--- src/rtl/div3_serial_tx.sv ---
// div3_serial_tx: parallel-in / serial-out transmitter (MSB first) that tracks
// the running value of the emitted frame prefix modulo 3.
// Optional feature macro: DIV3_TX_PAD_EN appends two pad bits after the LSB.
// The pad makes every frame value a multiple of 3.
module div3_serial_tx #(
    parameter int DATAWIDTH = 8
) (
    input  logic                 clk,
    input  logic                 reset,
    input  logic [DATAWIDTH-1:0] data_i,
    input  logic                 valid_i,
    output logic                 ready_o,
    output logic                 x_o,
    output logic                 x_valid_o,
    output logic                 first_o,
    output logic                 last_o,
    output logic [1:0]           rem_o,
    output logic                 div_o
);

    localparam int CNT_W = (DATAWIDTH > 2) ? $clog2(DATAWIDTH) : 1;
    localparam logic [CNT_W-1:0] CNT_LSB    = CNT_W'(DATAWIDTH - 1);
    localparam logic [CNT_W-1:0] CNT_PRELSB = CNT_W'(DATAWIDTH - 2);

`ifdef DIV3_TX_PAD_EN
    typedef enum logic [1:0] {
        ST_IDLE  = 2'd0,
        ST_SHIFT = 2'd1,
        ST_PAD   = 2'd2
    } state_t;
`else
    typedef enum logic [1:0] {
        ST_IDLE  = 2'd0,
        ST_SHIFT = 2'd1
    } state_t;
`endif

    // Remainder update (2*r + b) mod 3 as an explicit table; never yields 3.
    function automatic logic [1:0] rem_next(input logic [1:0] r, input logic b);
        logic [1:0] n;
        case (r)
            2'd0:    n = b ? 2'd1 : 2'd0;
            2'd1:    n = b ? 2'd0 : 2'd2;
            2'd2:    n = b ? 2'd2 : 2'd1;
            default: n = 2'd0;
        endcase
        return n;
    endfunction

`ifdef DIV3_TX_PAD_EN
    // Two-bit pad that brings the frame value to a multiple of 3: (3 - r) mod 3.
    function automatic logic [1:0] pad_value(input logic [1:0] r);
        logic [1:0] p;
        case (r)
            2'd0:    p = 2'd0;
            2'd1:    p = 2'd2;
            2'd2:    p = 2'd1;
            default: p = 2'd0;
        endcase
        return p;
    endfunction
`endif

    state_t               state_q, state_d;
    logic [DATAWIDTH-1:0] shift_q, shift_d;
    logic [CNT_W-1:0]     cnt_q, cnt_d;
    logic                 x_q, x_d;
    logic                 x_valid_q, x_valid_d;
    logic                 first_q, first_d;
    logic                 last_q, last_d;
    logic [1:0]           rem_q, rem_d;
    logic                 ready_s;
    logic                 accept_s;
`ifdef DIV3_TX_PAD_EN
    logic [1:0]           pad_s;
`endif

    // Ready when idle or while the final frame bit is on the line.
    always_comb begin
        ready_s  = (state_q == ST_IDLE) || last_q;
        accept_s = valid_i && ready_s;
    end

    // Next-state, shift, counter and output-bit computation.
    always_comb begin
        state_d   = state_q;
        shift_d   = shift_q;
        cnt_d     = cnt_q;
        x_d       = x_q;
        x_valid_d = x_valid_q;
        first_d   = first_q;
        last_d    = last_q;
        rem_d     = rem_q;
`ifdef DIV3_TX_PAD_EN
        pad_s     = 2'b00;
`endif
        if (accept_s) begin
            // New frame: MSB goes out next cycle, remainder restarts from it.
            state_d   = ST_SHIFT;
            x_d       = data_i[DATAWIDTH-1];
            shift_d   = {data_i[DATAWIDTH-2:0], 1'b0};
            cnt_d     = {CNT_W{1'b0}};
            x_valid_d = 1'b1;
            first_d   = 1'b1;
            last_d    = 1'b0;
            rem_d     = {1'b0, data_i[DATAWIDTH-1]};
        end else begin
            case (state_q)
                ST_IDLE: begin
                    state_d   = ST_IDLE;
                    x_d       = 1'b0;
                    x_valid_d = 1'b0;
                    first_d   = 1'b0;
                    last_d    = 1'b0;
                end
                ST_SHIFT: begin
`ifdef DIV3_TX_PAD_EN
                    if (cnt_q == CNT_LSB) begin
                        // LSB is on the line; first pad bit follows.
                        pad_s   = pad_value(rem_q);
                        state_d = ST_PAD;
                        x_d     = pad_s[1];
                        shift_d = {pad_s[0], {(DATAWIDTH-1){1'b0}}};
                        rem_d   = rem_next(rem_q, pad_s[1]);
                        first_d = 1'b0;
                        last_d  = 1'b0;
                    end else begin
                        x_d     = shift_q[DATAWIDTH-1];
                        shift_d = {shift_q[DATAWIDTH-2:0], 1'b0};
                        cnt_d   = cnt_q + CNT_W'(1);
                        rem_d   = rem_next(rem_q, shift_q[DATAWIDTH-1]);
                        first_d = 1'b0;
                        last_d  = 1'b0;
                    end
`else
                    if (last_q) begin
                        // Frame done with no follow-on word.
                        state_d   = ST_IDLE;
                        shift_d   = {DATAWIDTH{1'b0}};
                        cnt_d     = {CNT_W{1'b0}};
                        x_d       = 1'b0;
                        x_valid_d = 1'b0;
                        first_d   = 1'b0;
                        last_d    = 1'b0;
                    end else begin
                        x_d     = shift_q[DATAWIDTH-1];
                        shift_d = {shift_q[DATAWIDTH-2:0], 1'b0};
                        cnt_d   = cnt_q + CNT_W'(1);
                        rem_d   = rem_next(rem_q, shift_q[DATAWIDTH-1]);
                        first_d = 1'b0;
                        last_d  = (cnt_q == CNT_PRELSB);
                    end
`endif
                end
`ifdef DIV3_TX_PAD_EN
                ST_PAD: begin
                    if (last_q) begin
                        state_d   = ST_IDLE;
                        shift_d   = {DATAWIDTH{1'b0}};
                        cnt_d     = {CNT_W{1'b0}};
                        x_d       = 1'b0;
                        x_valid_d = 1'b0;
                        first_d   = 1'b0;
                        last_d    = 1'b0;
                    end else begin
                        x_d     = shift_q[DATAWIDTH-1];
                        shift_d = {shift_q[DATAWIDTH-2:0], 1'b0};
                        rem_d   = rem_next(rem_q, shift_q[DATAWIDTH-1]);
                        first_d = 1'b0;
                        last_d  = 1'b1;
                    end
                end
`endif
                default: begin
                    state_d   = ST_IDLE;
                    shift_d   = {DATAWIDTH{1'b0}};
                    cnt_d     = {CNT_W{1'b0}};
                    x_d       = 1'b0;
                    x_valid_d = 1'b0;
                    first_d   = 1'b0;
                    last_d    = 1'b0;
                    rem_d     = 2'd0;
                end
            endcase
        end
    end

    // State and output registers with asynchronous clear.
    always_ff @(posedge clk or posedge reset) begin
        if (reset) begin
            state_q   <= ST_IDLE;
            shift_q   <= {DATAWIDTH{1'b0}};
            cnt_q     <= {CNT_W{1'b0}};
            x_q       <= 1'b0;
            x_valid_q <= 1'b0;
            first_q   <= 1'b0;
            last_q    <= 1'b0;
            rem_q     <= 2'd0;
        end else begin
            state_q   <= state_d;
            shift_q   <= shift_d;
            cnt_q     <= cnt_d;
            x_q       <= x_d;
            x_valid_q <= x_valid_d;
            first_q   <= first_d;
            last_q    <= last_d;
            rem_q     <= rem_d;
        end
    end

    // Output drive; div_o is gated by x_valid so it stays low in IDLE.
    always_comb begin
        ready_o   = ready_s;
        x_o       = x_q;
        x_valid_o = x_valid_q;
        first_o   = first_q;
        last_o    = last_q;
        rem_o     = rem_q;
        div_o     = x_valid_q && (rem_q == 2'd0);
    end

endmodule

--- config.mk ---
export PLATFORM = ihp-sg13g2
export DESIGN_NAME = div3_serial_tx
export DESIGN_NICKNAME = d
export VERILOG_FILES = /design/src/rtl/div3_serial_tx.sv
export SDC_FILE = /design/constraint.sdc
export NUM_CORES = 1
export LEC_CHECK = 0
export BUFFER_PORTS_ARGS = -buffer_cell sg13g2_buf_2
export CAP_MARGIN = 0
export CELL_PAD_IN_SITES_DETAIL_PLACEMENT = 2
export CELL_PAD_IN_SITES_GLOBAL_PLACEMENT = 2
export CORE_MARGIN = 20
export CORE_UTILIZATION = 35
export DETAILED_ROUTE_END_ITERATION = 10
export GPL_TIMING_DRIVEN = 0
export PLACE_DENSITY_LB_ADDON = 0.1
export SETUP_SLACK_MARGIN = 0.3
export SKIP_LAST_GASP = 1
export SYNTH_ARGS = -nofsm -noshare
export SYNTH_HDL_FRONTEND = slang
export SYNTH_SLANG_ARGS = --single-unit
--- constraint.sdc ---
create_clock -name clk -period 1.1 [get_ports clk]
set_input_delay 0.11 -clock clk [delete_from_list [all_inputs] [get_ports clk]]
set_output_delay 0.11 -clock clk [all_outputs]
set_load 0.01 [all_outputs]
==> results of run 1 <==
[repair_timing]
item,in CTS,in global routing
endpoints found under the setup margin,16,17
setup buffers,6,2
pin swaps,2,7
resized for setup,16,8
[metrics by stage]
stage	TNS (ps)	total power, uW
floorplan	0	1580
global placement	0	1770
detailed placement	-373	1800
CTS	0	2310
global route	0	2550
finish	0	2420
[cell usage after synthesis (all sizes together)]
cell	count	share of area
dfrbpq	16	0.55
o21ai	11	0.070
a21oi	9	0.057
and2	9	0.057
a22oi	6	0.045
nand2	6	0.030
buf	5	0.049
inv	5	0.020
nand3	3	0.019
nor2b	2	0.015
nor3	2	0.013
xor2	2	0.020
a21o	1	0.0089
mux2	1	0.013
nand2b	1	0.0063
nor2	1	0.0051
nor4	1	0.0076
or2	1	0.0063
xnor2	1	0.010
[layout make-up]
| cell class | count | area, um2 |
|---|---|---|
| Inverter | 5 | 38.1 |
| Clock buffer | 8 | 67.1 |
| Fill cell | 256 | 1890 |
| Multi-Input combinational cell | 57 | 573 |
| Buffer | 5 | 72.6 |
| Timing Repair Buffer | 32 | 408 |
| Sequential cell | 16 | 786 |
[per-layer routing]
layer   GRT usage  up-vias
Metal1          -      375
Metal2      0.133      365
Metal3     0.0723        8
Metal4          0        0
Metal5          0        -
[kinds of logic (layout without fill, tap and decap cells)]
group,count (synthesis),after routing,synth area share
xor gates and xnor gates,3,3,0.0304
and+or+nand+nor,26,26,0.160
DFF,16,16,0.547
buffers and inverters,10,50,0.0696
muxes,1,1,0.0127
AOI/OAI and AO/OA,27,27,0.181
[power groups by stage]
| stage | Sequential, uW | Clock, uW | Combinational, uW |
|---|---|---|---|
| CTS | 1190 | 275 | 845 |
| global placement | 1200 | 0 | 568 |
| detailed placement | 1210 | 0 | 596 |
| floorplan | 1190 | 0 | 391 |
| global route | 1220 | 296 | 1040 |
| finish | 1200 | 267 | 948 |
[worst max-delay path, stage by stage, from the launching register on]
cell and delay, ps:
dfrbpq_2 210, buf_8 80, buf_16 60, nor2b_2 140, buf_8 110, mux2_1 150, a21o_1 110
[sequential cells by signal, indices dropped and copies added (netlist names)]
name and count:
shift_q 7, first_o 1, cnt_q 3, rem_o 2
last_o 1, x_valid_o 1, x_o 1
[worst max path at each step]
stage / to / slack [ps]
2_1_floorplan: rem_o[1]$_DFFE_PP0P_ / 230
3_3_place_gp: rem_o[1]$_DFFE_PP0P_ / 200
3_5_place_dp: shift_q[4]$_DFFE_PP0P_ / -60
4_1_cts: rem_o[1]$_DFFE_PP0P_ / 150
5_1_grt: rem_o[1]$_DFFE_PP0P_ / 110
6_report: rem_o[1]$_DFFE_PP0P_ / 130
==> results.cfg, run 1 <==
[run_status]
status = complete, no violations

[timing]
skew_ps = 4.34
rsz0062_at_grt = true
whs_ps = 83.0
finalMaxSlewViolations = 0
finalHoldViolCount = 0
worstMarginPinSlew_ps = 244
fin_crit_ps = 968
setup_ws_ps = 132
fmax_ghz = 1.03
slew_headroom = 0.902
finalSetupViolCount = 0
fin_crit_sh = 0.880
drv_fanout = 0

[pwr]
p_sw_uw = 644
ir_worst_vdd_v = 0.00913
p_clk_frac = 0.111
p_comb_frac = 0.392
p_int_uw = 1770
power.sequential.fraction = 0.498
p_sw_frac = 0.266
power.density_nw_per_um2 = 1240
cellLeakagePower_uw = 0.127

[route]
metal4_length_um = 16
wl_metal3_mm = 1.51
drt-total-wl_mm = 3.43
drc = 0
drt_iter0_drc = 24
wire_per_inst_um = 27.8
top_layer = Metal4
ant_nets = 0
drt_pre_antenna_iters = 4
wl_metal2_mm = 1.90
via_count = 748
drt-vias-per-instance = 6.08

[finish]
finalNonFillerCells = 123
fin_util = 0.508
num_antenna_cells = 0
layout_common_cells = 26 x buf_2, 15 x dfrbpq_1, 11 x buf_1, 11 x o21ai_1, 9 x and2_1
final_nets = 133
drive_above_1_share = 0.341
area_growth_pct = 35.7
final_common_cell = buf_2
stdcell_area_um2 = 1950

[cts]
htree_levels = 2
cts_root_buffer = buf_2
cts_made_buffers = 5
clk_pin_slew_ps = 50
cts.sinks = 16
hold_buffers = 0
cts.path.max_buffers = 2
cts_tree = built
worstSkewPairLatency_ps = 200

[yosys]
yosysUniqueCellTypes = 23
syn_area_um2 = 1430
yosysSeqAreaShare = 0.547
netlist_instances = 83
avgSynthCellArea_um2 = 17.3
syn-num-nets = 94
ys_seq_elements = 16
ys_warn_count = 1

[min_path]
hold_path.startpoint = data_i[0]
whs_path_depth = 3
hold-path-endpoint = shift_q[1]$_DFFE_PP0P_
min_path_type = primary input to flip-flop

[global_route]
antenna_found_initial = 0
overflow = 0
grt_pass1_vias = 816
grt_pass1_wl_mm = 5.58
grt_max_degree = 9
groute.usage.overall = 0.0494

[floorplan]
fp.dieW_um = 104
dieHeight_um = 104
rows = 16
ios = 19
num_tap_cells = 0
dieArea_um2 = 10800
initial_core_util = 0.374
core_um2 = 3830

[worst_setup_path]
crit_path_start_kind = flip-flop
crit_path_start = x_valid_o$_DFFE_PP0P_
timing_worst_setup_path_type = flip-flop to flip-flop
r2r-end = rem_o[1]$_DFFE_PP0P_
crit_path_end_kind = flip-flop
timing.rr.start = x_valid_o$_DFFE_PP0P_
crit_arrival_ps = 1060
required_ps = 1190
r2r_cells = 6
path_max_fanout = 3
ff2ff_setup_slack_ps = 130

[run]
drv_cap = 0

[placed_design]
placed_cells = 107
place_area_um2 = 1640
io_buffers = 18
place_ws_ps = -58.3
place_hpwl_mm = 2.30
place_congestion = 0.488
Power figures use the tool's default switching activity.
==> run 2, diff against run 1 <==
--- a/config.mk
+++ b/config.mk
@@ -5,15 +5,17 @@
 export SDC_FILE = /design/constraint.sdc
 export NUM_CORES = 1
 export LEC_CHECK = 0
+export ABC_AREA = 1
 export BUFFER_PORTS_ARGS = -buffer_cell sg13g2_buf_2
 export CAP_MARGIN = 0
 export CELL_PAD_IN_SITES_DETAIL_PLACEMENT = 2
 export CELL_PAD_IN_SITES_GLOBAL_PLACEMENT = 2
 export CORE_MARGIN = 20
-export CORE_UTILIZATION = 35
+export CORE_UTILIZATION = 33
 export DETAILED_ROUTE_END_ITERATION = 10
 export GPL_TIMING_DRIVEN = 0
 export PLACE_DENSITY_LB_ADDON = 0.1
+export REMOVE_ABC_BUFFERS = 1
 export SETUP_SLACK_MARGIN = 0.3
 export SKIP_LAST_GASP = 1
 export SYNTH_ARGS = -nofsm -noshare
==> run 2 against run 1 <==
  * Flip-flop and latch count did not move
  * Combinational power is 9.5% lower
  * First-iteration DRC count is 17% lower
  * Clock-buffer cell count shrank 3
  * Synthesized area is 3.3% lower
  * Die area is 1.6% higher
  * Non-clock buffer count down 1
  * Global-route usage decreased by 0.64 points
  * Maximum frequency up 20%
  * Highest routed layer is now Metal3
==> results.cfg, run 2 <==
[timing]
slew_headroom = 0.903
finalSetupViolCount = 0
fmax_ghz = 1.24
worstMarginPinSlew_ps = 243
fin_crit_ps = 807
setup_ws_ps = 293
drv_fanout = 0
finalMaxSlewViolations = 0
finalHoldViolCount = 0
fin_crit_sh = 0.734
rsz0062_at_grt = true
skew_ps = 5.48

[yosys]
yosysTopAreaCell = dfrbpq_1
synth_comb_area_leader = simple AND/OR/NAND/NOR gates
ys_warn_count = 1
synth-simple-area-share = 0.295
muxShareOfSynthArea = 0
syn_area_um2 = 1390
synth_common_cells = 25 x nand2_1, 17 x nand3_1, 16 x dfrbpq_1
yosysUniqueCellTypes = 15
synth.most_common_cell = nand2_1
avgSynthCellArea_um2 = 15.6
synth_compound_area_frac = 0.0563
yosysSeqAreaShare = 0.565
netlist_instances = 89
yosys.area_share.xor_xnor = 0
synth_area_leaders = dfrbpq_1 57%, nand2_1 13%, nand3_1 11%
netlist.area_leader.share = 0.565
ys_seq_elements = 16
synthFlopType = dfrbpq_1

[cts]
hold_buffers = 0
cts_made_buffers = 5
cts_tree = built
worstSkewPairLatency_ps = 190
cts.path.max_buffers = 2
clk_pin_slew_ps = 50
cts_root_buffer = buf_2
cts.sinks = 16
htree_levels = 2

[pwr]
cellLeakagePower_uw = 0.134
power.density_nw_per_um2 = 1230
ir_worst_vdd_v = 0.00754

[route]
wire_per_inst_um = 24.3
ant_nets = 0
drt-total-wl_mm = 3.11
drt_iter0_drc = 20
via_count = 662
drc = 0
drt_pre_antenna_iters = 2
drt-vias-per-instance = 5.17

[placed_design]
io_buffers = 18
place_hpwl_mm = 2.21
place_ws_ps = -86.4
place_area_um2 = 1560
place_congestion = 0.494
placed_cells = 112

[worst_setup_path]
timing.rr.start = last_o$_DFF_PP0_
path_max_fanout = 8
crit_arrival_ps = 880
r2r-end = shift_q[6]$_DFFE_PP0P_
timing_worst_setup_path_type = flip-flop to flip-flop
critPathCapture = shift_q[6]$_DFFE_PP0P_
crit_path_start_kind = flip-flop
crit_path_end_kind = flip-flop
r2r_cells = 9
crit_path_start = last_o$_DFF_PP0_
ff2ff_setup_slack_ps = 290
required_ps = 1170

[floorplan]
initial_core_util = 0.356
num_tap_cells = 0
ios = 19
rows = 16
fp.dieW_um = 105
dieHeight_um = 105
dieArea_um2 = 11000
core_um2 = 3890

[run]
drv_cap = 0

[finish]
largest_reg_flops = 7
fillers = 266
num_antenna_cells = 0
area_growth_pct = 32.7
final_common_cell = buf_2
drive_above_1_share = 0.352
fin_util = 0.473
stdcell_area_um2 = 1840
largest_register = shift_q
layout_common_cells = 26 x buf_2, 22 x nand2_1, 17 x nand3_1, 15 x dfrbpq_1
final_nets = 141
finalNonFillerCells = 128

[min_path]
min_path_type = primary input to flip-flop
hold_path.startpoint = data_i[0]

[global_route]
overflow = 0
grt_max_degree = 9
grt_pass1_wl_mm = 4.87
grt_pass1_vias = 755
groute.usage.overall = 0.0430
antenna_found_initial = 0

[run_status]
status = complete, no violations
## run 2: metal layers
metal	vias to the layer above	wire (um)	global-route usage
Metal5	-	0	0
Metal4	0	0	0
Metal3	0	1330	0.0657
Metal2	285	1770	0.113
Metal1	377	-	-
## run 2: stage by stage
step                total power, uW  TNS [ps]  hold slack [ps]
floorplan                      1490         0              207
CTS                            2250         0             89.4
detailed placement             1740      -393              287
global route                   2410         0             90.5
finish                         2270         0             94.1
global placement               1670         0              285
## run 2: worst min path at each step
stage                                  end  slack [ps]  cells past startpoint
detailed placement  shift_q[1]$_DFFE_PP0P_         290                      2
global placement    shift_q[1]$_DFFE_PP0P_         280                      3
global route        shift_q[1]$_DFFE_PP0P_          90                      3
finish              shift_q[1]$_DFFE_PP0P_          90                      3
floorplan                first_o$_DFF_PP0_         210                      2
CTS                 shift_q[1]$_DFFE_PP0P_          90                      3
## run 2: what timing repair did
action	CTS	global route
pin swaps	2	2
setup endpoints to repair	12	13
gates resized for setup	17	7
setup buffers	11	0
## run 2: worst max-delay path, stage by stage (launching register included)
cell	delay, ps
dfrbpq_1	190
inv_2	30
nand2_2	60
buf_8	90
buf_16	70
inv_8	30
buf_16	60
buf_1	70
nand2_1	50
nand3_1	40
## run 2: cell families after synthesis
logic type	after synthesis
AND/OR/NAND/NOR	50
flip-flops	16
buffers and inverters	15
AO/OA/AOI/OAI	8
## run 2: layout make-up
type | instances | area, um2 | area share
Sequential cell | 16 | 786 | 0.427
Clock buffer | 5 | 45.4 | 0.0247
Timing Repair Buffer | 36 | 406 | 0.221
Inverter | 13 | 87.1 | 0.0473
Multi-Input combinational cell | 58 | 515 | 0.280
## run 2: report_power, final
part / switching [uW] / internal (uW)
Sequential: 115 / 1080
Combinational: 398 / 460
Clock: 130 / 89.9
Total: 643 / 1630
==> run 3, diff against run 2 <==
--- a/config.mk
+++ b/config.mk
@@ -5,13 +5,13 @@
 export SDC_FILE = /design/constraint.sdc
 export NUM_CORES = 1
 export LEC_CHECK = 0
-export ABC_AREA = 1
+export ABC_AREA = 0
 export BUFFER_PORTS_ARGS = -buffer_cell sg13g2_buf_2
 export CAP_MARGIN = 0
 export CELL_PAD_IN_SITES_DETAIL_PLACEMENT = 2
 export CELL_PAD_IN_SITES_GLOBAL_PLACEMENT = 2
 export CORE_MARGIN = 20
-export CORE_UTILIZATION = 33
+export CORE_UTILIZATION = 35
 export DETAILED_ROUTE_END_ITERATION = 10
 export GPL_TIMING_DRIVEN = 0
 export PLACE_DENSITY_LB_ADDON = 0.1
==> constraint.sdc (replaced) <==
create_clock -name clk -period 0.8 [get_ports clk]
set_input_delay 0.08 -clock clk [delete_from_list [all_inputs] [get_ports clk]]
set_output_delay 0.08 -clock clk [all_outputs]
set_load 0.01 [all_outputs]
==> run 3 against run 2 <==
  * Register-to-register slack got worse by 330 ps
  * Global-route usage increased by 1.1 points
  * The run now ends with setup timing unresolved
  * Die area decreased by 1.5%
  * Critical path depth decreased by 4
  * Critical endpoint unchanged
==> results.cfg, run 3 (synthesis gave the netlist of run 1 again) <==
[route]
drt-total-wl_mm = 3.83
via_count = 706
drt-vias-per-instance = 5.88
wire_per_inst_um = 31.9
drt_iter0_drc = 21
drt_pre_antenna_iters = 4
drc = 0
ant_nets = 0

[floorplan]
ios = 19
dieHeight_um = 104
rows = 16
core_um2 = 3830
fp.dieW_um = 104
num_tap_cells = 0
initial_core_util = 0.374
dieArea_um2 = 10800

[global_route]
groute.usage.overall = 0.0536
antenna_found_initial = 0
grt_pass1_vias = 785
overflow = 0
grt_max_degree = 9
grt_pass1_wl_mm = 5.90

[timing]
finalHoldViolCount = 0
skew_ps = 5.96
setup_ws_ps = -38.7
rsz0062_at_grt = true
finalSetupViolCount = 7
fin_crit_sh = 1.05
worstMarginPinSlew_ps = 245
drv_fanout = 0
fmax_ghz = 1.19
finalMaxSlewViolations = 0
fin_crit_ps = 839
slew_headroom = 0.902

[pwr]
p_int_uw = 2510
p_sw_frac = 0.281
cellLeakagePower_uw = 0.124
finalPower_uw = 3490
p_sw_uw = 979
power.density_nw_per_um2 = 1700
ir_worst_vdd_v = 0.0154
power.sequential.fraction = 0.476
p_clk_frac = 0.092
p_comb_frac = 0.432

[worst_setup_path]
r2r-end = shift_q[6]$_DFFE_PP0P_
path_max_fanout = 5
crit_path_start_kind = flip-flop
timing_worst_setup_path_type = flip-flop to flip-flop
required_ps = 860
r2r_cells = 5
crit_path_start = x_valid_o$_DFFE_PP0P_
timing.rr.start = x_valid_o$_DFFE_PP0P_
crit_arrival_ps = 900
crit_path_end_kind = flip-flop
ff2ff_setup_slack_ps = -40
critPathCapture = shift_q[6]$_DFFE_PP0P_

[cts]
cts_made_buffers = 5
cts_root_buffer = buf_2
cts_tree = built
hold_buffers = 0
htree_levels = 2
worstSkewPairLatency_ps = 200
cts.sinks = 16
clk_pin_slew_ps = 60
cts.path.max_buffers = 2

[finish]
finalNonFillerCells = 120
largest_reg_flops = 7
final_common_cell = buf_2
final_nets = 133
largest_register = shift_q
area_growth_pct = 43.4
num_antenna_cells = 0
drive_above_1_share = 0.417
fillers = 247
layout_common_cells = 23 x buf_2, 12 x dfrbpq_1, 11 x o21ai_1, 8 x and2_1, 8 x buf_1

[min_path]
hold_path.startpoint = data_i[0]
min_path_type = primary input to flip-flop

[run_status]
status = finished with violations
violations = setup timing

[placed_design]
placed_cells = 103
place_hpwl_mm = 2.35
place_congestion = 0.502
io_buffers = 18

[run]
drv_cap = 0
[run 3: area by class of cell]
cell class	instances	area, um2	share of cell area
flip-flops and latches	16	791	0.385
inverters	5	52.6	0.0256
repair buffers	37	568	0.276
multi-input cells	57	599	0.291
clock buffers	5	45.4	0.0221
[run 3: power by group through the flow]
stage | registers [uW] | logic (uW) | clock network, uW
floorplan | 1650 | 435 | 0
global placement | 1670 | 675 | 0
detailed placement | 1650 | 745 | 0
CTS | 1650 | 1350 | 320
global route | 1680 | 1630 | 364
finish | 1660 | 1510 | 321
[run 3: worst max-delay path: stages, from the launching register on]
cell      delay [ps]
dfrbpq_2         210
nor2b_2          140
buf_8            100
buf_2            110
a22oi_1           80
o21ai_1           50
[run 3: worst min-delay path by stage]
stage                                   to  slack [ps]  cells past startpoint
floorplan           shift_q[1]$_DFFE_PP0P_         180                      2
global placement    shift_q[1]$_DFFE_PP0P_         250                      3
detailed placement           x_o$_DFF_PP0_         280                      3
CTS                 shift_q[1]$_DFFE_PP0P_          60                      3
global route        shift_q[1]$_DFFE_PP0P_          60                      3
finish              shift_q[1]$_DFFE_PP0P_          60                      3
[run 3: metal layers]
metal / track usage / wire [um] / vias up
Metal2: 0.151 / 2290 / 323
Metal1: - / - / 374
Metal5: 0 / 0 / -
Metal3: 0.0743 / 1500 / 9
Metal4: 0 / 42 / 0
[run 3: repair_timing]
action                     in CTS  in global routing
hold endpoints to repair        0                  0
setup endpoints to repair      24                 24
pin swaps                       7                  2
setup buffers                  11                  1
resized for setup              37                  8
[run 3: stage by stage]
stage,hold WS (ps),TNS [ps],cell area (um2),utilization,worst slack [ps]
after detailed placement,277,-1760,1580,0.411,-241
after global routing,57.7,-752,2060,0.536,-99.6
after CTS,56.5,-17.3,1980,0.518,-10.9
after global placement,249,-2210,1530,0.398,-312
final,62.8,-147,2060,0.536,-38.7
after floorplan,176,-371,1360,-,-150
